## config.mk

```make
export PLATFORM = ihp-sg13g2
export DESIGN_NAME = pcpi_issuer
export DESIGN_NICKNAME = d
export VERILOG_FILES = /design/src/rtl/pcpi_issuer.sv
export SDC_FILE = /design/constraint.sdc
export NUM_CORES = 1
export LEC_CHECK = 0
export ABC_AREA = 1
export BUFFER_PORTS_ARGS = -buffer_cell sg13g2_buf_2
export CAP_MARGIN = 10
export CELL_PAD_IN_SITES_DETAIL_PLACEMENT = 2
export CELL_PAD_IN_SITES_GLOBAL_PLACEMENT = 2
export CORE_MARGIN = 20
export CORE_UTILIZATION = 25
export CTS_CLUSTER_SIZE = 4
export DETAILED_ROUTE_END_ITERATION = 16
export PLACE_DENSITY_LB_ADDON = 0.25
export SLEW_MARGIN = 20
export SYNTH_ARGS = -nofsm -noshare
export SYNTH_HDL_FRONTEND = slang
export SYNTH_SLANG_ARGS = --single-unit
export TNS_END_PERCENT = 1
```

## constraint.sdc

```tcl
create_clock -name clk -period 0.85 [get_ports clk]
set_input_delay 0.17 -clock clk [delete_from_list [all_inputs] [get_ports clk]]
set_output_delay 0.17 -clock clk [all_outputs]
set_load 0.01 [all_outputs]
```

## src/rtl/pcpi_issuer.sv

```systemverilog
// Issues one custom instruction at a time to a PCPI co-processor and returns its result
// to the core. An illegal-instruction trap is raised if no co-processor claims the instruction in time.
module pcpi_issuer #(
   parameter int TIMEOUT = 16
) (
   input  logic        clk,
   input  logic        resetn,
   input  logic        req_valid,
   output logic        req_ready,
   input  logic [31:0] req_insn,
   input  logic [31:0] req_rs1,
   input  logic [31:0] req_rs2,
   output logic        pcpi_valid,
   output logic [31:0] pcpi_insn,
   output logic [31:0] pcpi_rs1,
   output logic [31:0] pcpi_rs2,
   input  logic        pcpi_busy,
   input  logic        pcpi_ready,
   input  logic        pcpi_wr,
   input  logic [31:0] pcpi_rd,
   output logic        rsp_valid,
   input  logic        rsp_ready,
   output logic        rsp_wr,
   output logic [31:0] rsp_rd,
   output logic        rsp_trap
);

   typedef enum logic [1:0] {IDLE, WAIT, RESP} state_t;

   localparam logic [7:0] TMO = 8'(TIMEOUT);

   state_t      state, state_nxt;
   logic        rdy_en;
   logic [7:0]  cnt;
   logic        seen_busy;
   logic        accept;
   logic        tmo_hit;

   assign accept = (state == IDLE) && rdy_en && req_valid;

   // An idle WAIT cycle that brings the count to TIMEOUT; pcpi_ready outranks it.
   always_comb begin
      tmo_hit = 1'b0;
      if (!pcpi_ready && !pcpi_busy && !seen_busy && (cnt >= TMO - 8'd1))
         tmo_hit = 1'b1;
   end

   always_ff @(posedge clk) begin
      if (!resetn) begin
         state  <= IDLE;
         rdy_en <= 1'b0;
      end else begin
         state  <= state_nxt;
         rdy_en <= 1'b1;
      end
   end

   always_comb begin
      state_nxt = state;
      case (state)
         IDLE:    if (accept) state_nxt = WAIT;
         WAIT:    if (pcpi_ready || tmo_hit) state_nxt = RESP;
         RESP:    if (rsp_ready) state_nxt = IDLE;
         default: state_nxt = IDLE;
      endcase
   end

   // rdy_en keeps req_ready low through the reset cycle itself.
   always_comb begin
      req_ready  = (state == IDLE) && rdy_en;
      pcpi_valid = (state == WAIT);
      rsp_valid  = (state == RESP);
   end

   always_ff @(posedge clk) begin
      if (!resetn) begin
         pcpi_insn <= '0;
         pcpi_rs1  <= '0;
         pcpi_rs2  <= '0;
         cnt       <= '0;
         seen_busy <= 1'b0;
         rsp_wr    <= 1'b0;
         rsp_rd    <= '0;
         rsp_trap  <= 1'b0;
      end else begin
         case (state)
            IDLE: begin
               if (accept) begin
                  pcpi_insn <= req_insn;
                  pcpi_rs1  <= req_rs1;
                  pcpi_rs2  <= req_rs2;
                  cnt       <= '0;
                  seen_busy <= 1'b0;
               end
            end
            WAIT: begin
               if (pcpi_ready) begin
                  rsp_rd   <= pcpi_rd;
                  rsp_wr   <= pcpi_wr;
                  rsp_trap <= 1'b0;
               end else if (pcpi_busy) begin
                  seen_busy <= 1'b1;
               end else if (!seen_busy) begin
                  // Trap fires no later than TIMEOUT <= 255, so the count cannot wrap.
                  cnt <= cnt + 8'd1;
                  if (tmo_hit) begin
                     rsp_rd   <= '0;
                     rsp_wr   <= 1'b0;
                     rsp_trap <= 1'b1;
                  end
               end
            end
            default: ;
         endcase
      end
   end

endmodule

```

==> out/results.ini, run 1 <==
[run_status]
status = finished with violations
violations = max-fanout violations, negative setup slack

[synthesis]
syn-cell-area_sq_um = 11200
synth_warnings = 1
synth_top_area_share_pct = 62.2
yosys.cell_types.count = 23
seq_area_frac_synth_pct = 62.2
synth_flop_cell = dfrbpq_1
synth-seq-cells = 142
syn_inst = 654
synthTopCellsByArea = dfrbpq_1, a21oi_1, o21ai_1
syn_avg_cell_area_sq_um = 17.1
yosys.area.top_type = dfrbpq_1

[setup_path]
crit_top_cell = nand3_1
ff2ff_setup_slack_ns = -0.27
cp_data_required_time_ns = 1.09
start_kind = flop
crit_type = reg -> reg
path_max_fanout = 8
cp_slowest_cell = dfrbpq_2
startpoint = state[0]$_SDFFE_PN0P_
r2r_end = rsp_rd[25]$_SDFFE_PN0P_
rr_worst_depth = 8
worstPathArrival_ns = 1.36
crit_buf_inv = 4
critPathCaptureType = flop
path_cells = inv_4 > nor2_2 > buf_2 > nand3_1 > buf_8 > buf_16 > nand3_1 > a21oi_2
path_delay_family = buffers and inverters
r2r-start = state[0]$_SDFFE_PN0P_
slowest_delay_ns = 0.21

[clocking]
cts_made_buffers = 49
cts.htree.levels = 5
cts_tree = built
clkTransAtPathRegs_ns = 0.03
cts_buffer_depth = 3
clockRootBuffer = buf_8
cts.sinks = 142
clock_latency_ns = 0.38

[drt]
vias_per_cell = 5.00
wire_per_inst_um = 30.4
wl_metal4_um = 626
num_vias = 6565
routed_wirelength_mm = 39.9
drc = 0
wl_metal3_mm = 15.8
dr.pass1.iters = 5
antenna_left = 0
routed.top_layer = Metal4
drt-initial-drc-count = 304
route.layer.metal2.wl_mm = 23.5

[placement]
dp_worst_setup_slack_ns = -0.249
io_buffers = 267
dpl.hpwl_mm = 26.7
globalplace.congestion = 0.560

[timing]
setup_viol = 144
relSlewSlack_pct = 92.6
rsz0062_at_grt = true
fin_crit_sh_pct = 132
timing.hold.ws_ns = 0.0240
min_period_ns = 1.12
tightest_slew_ns = 0.186
drv_fanout = 1
finalMaxSlewViolations = 0
fin_skew_ns = 0.0189
hold_viol = 0
fin_ws_ns = -0.272
fmax_ghz = 0.892

[worst_hold_path]
min_from = req_rs1[23]
hold_end = pcpi_rs1[23]$_SDFFE_PN0P_
hold_depth = 3
worst_hold_path_type = in -> reg

[global_routing]
overflow = 0
grt_use_total_pct = 7.81
grt_max_degree = 17
grt_pass1_wl_mm = 55.0
grt_pass1_vias = 7228
grt_antenna_before_repair = 0

[floorplanning]
dieArea_sq_um = 63200
die-width_um = 251
die_height_um = 251
start_util_pct = 25.5
io_pins = 268
fp-row-count = 55
coreArea_sq_um = 43900
tap_cells = 0

[power]
intPower_uw = 16400
comb_power_share_pct = 10.6
power_frac_seq_pct = 48.6
p_per_area_nw_per_um2 = 977
pwr-share-clk_pct = 40.8
switchingPower_uw = 3590
p_leak_uw = 1.64
swShare_pct = 17.9
ir_drop_mv = 32.8

[cells_and_area]
drive_gt1_share_pct = 38.0
utilization_pct = 46.7
area_delta_synth_final_pct = 83.3
final_cell_mix = buf_2, tiehi, a21oi_1, buf_8, inv_1
final_common_cell = buf_2
n_antenna_cell = 0
nets = 1437

[run]
drv_cap = 0

state kept, by name, summed over array words and instances (netlist names):
signal / flops
rsp_wr: 1
cnt: 8
state: 2
pcpi_rs1: 32
pcpi_insn: 32
seen_busy: 1
pcpi_rs2: 32
rdy_en: 1
rsp_rd: 32
rsp_trap: 1
cell type report:
class                   instances  area (sq um)
tie cells                     142          1030
inverters                     112           628
clock buffers                  49          1500
repair buffers                504          6970
flip-flops and latches        142          7100
clock inverters                14          76.2
fillers                      2786         23400
multi-input cells             351          3190
cell usage after synthesis (3+ instances only):
cell type / n
dfrbpq_1: 142
a21oi_1: 133
o21ai_1: 99
buf_2: 21
nor2_1: 11
nor2b_1: 3
nand3_1: 37
nor3_1: 3
nand2_1: 50
inv_4: 3
inv_1: 109
buf_4: 13
buf_1: 14
nor2_2: 5
how the worst max path moves through the flow:
| stage | slack [ns] | to | cells after the start |
|---|---|---|---|
| floorplan | -0.09 | cnt[2]$_SDFFE_PN0P_ | 8 |
| global route | -0.34 | rsp_rd[25]$_SDFFE_PN0P_ | 8 |
| global placement | -0.23 | pcpi_rs2[12]$_SDFFE_PN0P_ | 7 |
| CTS | -0.23 | pcpi_valid | 4 |
| finish | -0.27 | rsp_rd[25]$_SDFFE_PN0P_ | 8 |
| detailed placement | -0.25 | pcpi_rs2[31]$_SDFFE_PN0P_ | 7 |
tightest hold or removal path, cell delays in order:
cell and delay [ns]:
buf_2 0.06, o21ai_1 0.09, a21oi_1 0.03
layer usage:
metal   global-route usage [%]  vias to the layer above
Metal1                       -                     3425
Metal2                    20.5                     3073
Metal4                       0                        0
Metal5                       0                        -
Metal3                    11.7                       67
stage by stage:
stage	std cells	setup TNS [ns]	total power, uW	cell area (sq um)
after detailed placement	1122	-25.98	11100	15400
after floorplan	795	-7.21	10200	12200
after global placement	1121	-22.18	11100	15400
after global routing	1314	-33.20	20800	20500
final	1314	-21.68	20000	20500
after CTS	1301	-20.06	19800	19300
power groups by stage:
stage / combinational (uW) / sequential [uW] / clock, uW
2_1_floorplan: 496 / 9740 / 0
3_5_place_dp: 1380 / 9700 / 0
3_3_place_gp: 1360 / 9690 / 0
5_1_grt: 2300 / 9760 / 8730
4_1_cts: 1830 / 9650 / 8330
6_report: 2120 / 9740 / 8160
cell families after synthesis:
family | Yosys count | synth area share [%]
buffers and inverters | 160 | 9.90
AOI/OAI and AO/OA | 233 | 18.9
and+or+nand+nor | 118 | 8.89
DFF | 142 | 62.2
other | 1 | 0.0649
what timing repair did:
action / in CTS / in global routing
setup buffers: 3 / 6
endpoints found under the hold margin: 113 / 7
endpoints found under the setup margin: 205 / 266
gates resized for setup: 83 / 126
pin swaps: 5 / 6
hold buffers: 113 / 7
(Power assumes the default switching activity.)
==> run 2, diff against run 1 <==
Settings changed: CORE_MARGIN 20 to not set, RECOVER_POWER set to 50.
==> out/results.ini, run 2 (synthesis gave the netlist of run 1 again) <==
[placement]
globalplace.congestion = 0.563  ; +0.50%
placed_area_sq_um = 15700  ; +1.8%
dpl.hpwl_mm = 26.4  ; -0.91%
io_buffers = 267  ; unchanged

[setup_path]
r2r-start = state[0]$_SDFFE_PN0P_
crit_type = reg -> reg
worstPathArrival_ns = 1.39  ; +0.03 ns
cp-endpoint = rsp_trap$_SDFFE_PN0P_
critPathCaptureType = flop
path_max_fanout = 7  ; -1
startpoint = state[0]$_SDFFE_PN0P_
r2r_end = rsp_trap$_SDFFE_PN0P_
rr_worst_depth = 9  ; +1
ff2ff_setup_slack_ns = -0.30  ; -0.03 ns
start_kind = flop
cp_data_required_time_ns = 1.09  ; about the same

[clocking]
clock_latency_ns = 0.37  ; about the same
clockRootBuffer = buf_8
clkTransAtPathRegs_ns = 0.03  ; about the same
cts.htree.levels = 5  ; unchanged
cts_tree = built
cts_made_buffers = 49  ; unchanged
cts.sinks = 142  ; unchanged
cts_buffer_depth = 3  ; unchanged

[drt]
route.layer.metal2.wl_mm = 22.3  ; -4.9%
routed_wirelength_mm = 38.3  ; -4.0%
drt-initial-drc-count = 270  ; -11%
wl_metal3_mm = 15.3  ; -3.1%
routed.top_layer = Metal5
vias_per_cell = 4.94  ; -1.2%
antenna_left = 0  ; unchanged
drc = 0  ; unchanged
wire_per_inst_um = 29.3  ; -3.5%
dr.pass1.iters = 6  ; +1
num_vias = 6451  ; -1.7%
wl_metal4_um = 652  ; +4.2%

[timing]
rsz0062_at_grt = true
hold_viol = 0  ; unchanged
fmax_ghz = 0.869  ; -2.6%
setup_viol = 144  ; unchanged
fin_skew_ns = 0.0103  ; -0.00858 ns
fin_crit_sh_pct = 135  ; +3.5 points
fin_tns_setup_ns = -29.41  ; -7.73 ns
finalMaxSlewViolations = 0  ; unchanged
drv_fanout = 1  ; unchanged
fin_ws_ns = -0.301  ; -0.0294 ns
tightest_slew_ns = 0.305  ; +0.119 ns
relSlewSlack_pct = 87.8  ; -4.8 points
min_period_ns = 1.15  ; +0.0294 ns

[global_routing]
grt_use_total_pct = 7.80  ; about the same
overflow = 0  ; unchanged
grt_max_degree = 17  ; unchanged
grt_pass1_wl_mm = 54.1  ; -1.6%
grt_antenna_before_repair = 0  ; unchanged
grt_pass1_vias = 7294  ; +0.91%

[worst_hold_path]
worst_hold_path_type = in -> reg
hold_depth = 3  ; unchanged

[floorplanning]
die_height_um = 246  ; -2.0%
tap_cells = 0  ; unchanged
coreArea_sq_um = 43900  ; unchanged
die-width_um = 246  ; -2.0%
io_pins = 268  ; unchanged
fp-row-count = 55  ; unchanged
dieArea_sq_um = 60700  ; -3.9%
start_util_pct = 25.5  ; unchanged

[cells_and_area]
fin_area_sq_um = 20200  ; -1.5%
drive_gt1_share_pct = 37.8  ; -0.18 points
area_delta_synth_final_pct = 80.5
n_antenna_cell = 0  ; unchanged
final_cell_mix = buf_2, tiehi, a21oi_1
final_common_cell = buf_2
nets = 1430  ; -0.49%

[run_status]
status = finished with violations
violations = max-fanout violations, negative setup slack

[power]
ir_drop_mv = 16.3  ; -50%
p_leak_uw = 1.65  ; +0.60%
p_per_area_nw_per_um2 = 987  ; +1.0%
power.total_uw = 19900  ; -0.50%

[run]
drv_cap = 0  ; unchanged

[run 2: layout make-up]
type / instances / area [sq um]
Clock buffer: 49 / 1500
Sequential cell: 142 / 7080
Tie cell: 142 / 1030
Inverter: 112 / 628
Multi-Input combinational cell: 351 / 3180
Timing Repair Buffer: 497 / 6680
Clock inverter: 14 / 76.2
Fill cell: 2789 / 23700
[run 2: power by group]
group          switching [uW]  internal (uW)
Combinational             872           1140
Clock                    2570           5630
Sequential                149           9560
[run 2: metal layers]
| metal | up-vias | global-route usage [%] |
|---|---|---|
| Metal2 | 2983 | 20.1 |
| Metal3 | 56 | 11.9 |
| Metal4 | 2 | 0.136 |
| Metal1 | 3410 | - |
| Metal5 | - | 0 |
[run 2: timing repair]
| item | 4_1_cts | 5_1_grt |
|---|---|---|
| gates resized for setup | 42 | 126 |
| pin swaps | 6 | 7 |
| hold endpoints to repair | 110 | 0 |
| setup endpoints to repair | 187 | 265 |
| gates cloned | 0 | 0 |
| setup buffers | 5 | 1 |
| hold buffers | 110 | 0 |
[run 2: worst max-delay path, stage by stage (launching register included)]
cell and delay, ns:
dfrbpq_2 0.20, inv_4 0.03, nor2_2 0.08, buf_8 0.10, buf_2 0.08, nand3_1 0.16
buf_8 0.15, buf_8 0.09, nor2b_1 0.07, nor3_1 0.07
[run 2: worst min path at each step]
| stage | startpoint | endpoint |
|---|---|---|
| 2_1_floorplan | resetn | rdy_en$_DFF_P_ |
| 3_3_place_gp | pcpi_insn[31]$_SDFFE_PN0P_ | pcpi_insn[31]$_SDFFE_PN0P_ |
| 3_5_place_dp | pcpi_insn[31]$_SDFFE_PN0P_ | pcpi_insn[31]$_SDFFE_PN0P_ |
| 4_1_cts | req_insn[4] | pcpi_insn[4]$_SDFFE_PN0P_ |
| 5_1_grt | req_rs2[6] | pcpi_rs2[6]$_SDFFE_PN0P_ |
| 6_report | req_rs2[6] | pcpi_rs2[6]$_SDFFE_PN0P_ |
[run 2: through the flow]
stage               utilization, %  hold slack (ns)  std cells  worst slack, ns
floorplan                        -            0.202        795          -0.0886
global placement              35.7            0.273       1128           -0.174
detailed placement            35.7            0.277       1128           -0.214
CTS                           44.0        0.0000932       1306           -0.238
global route                  46.0        -0.000367       1307           -0.359
finish                        46.0           0.0156       1307           -0.301
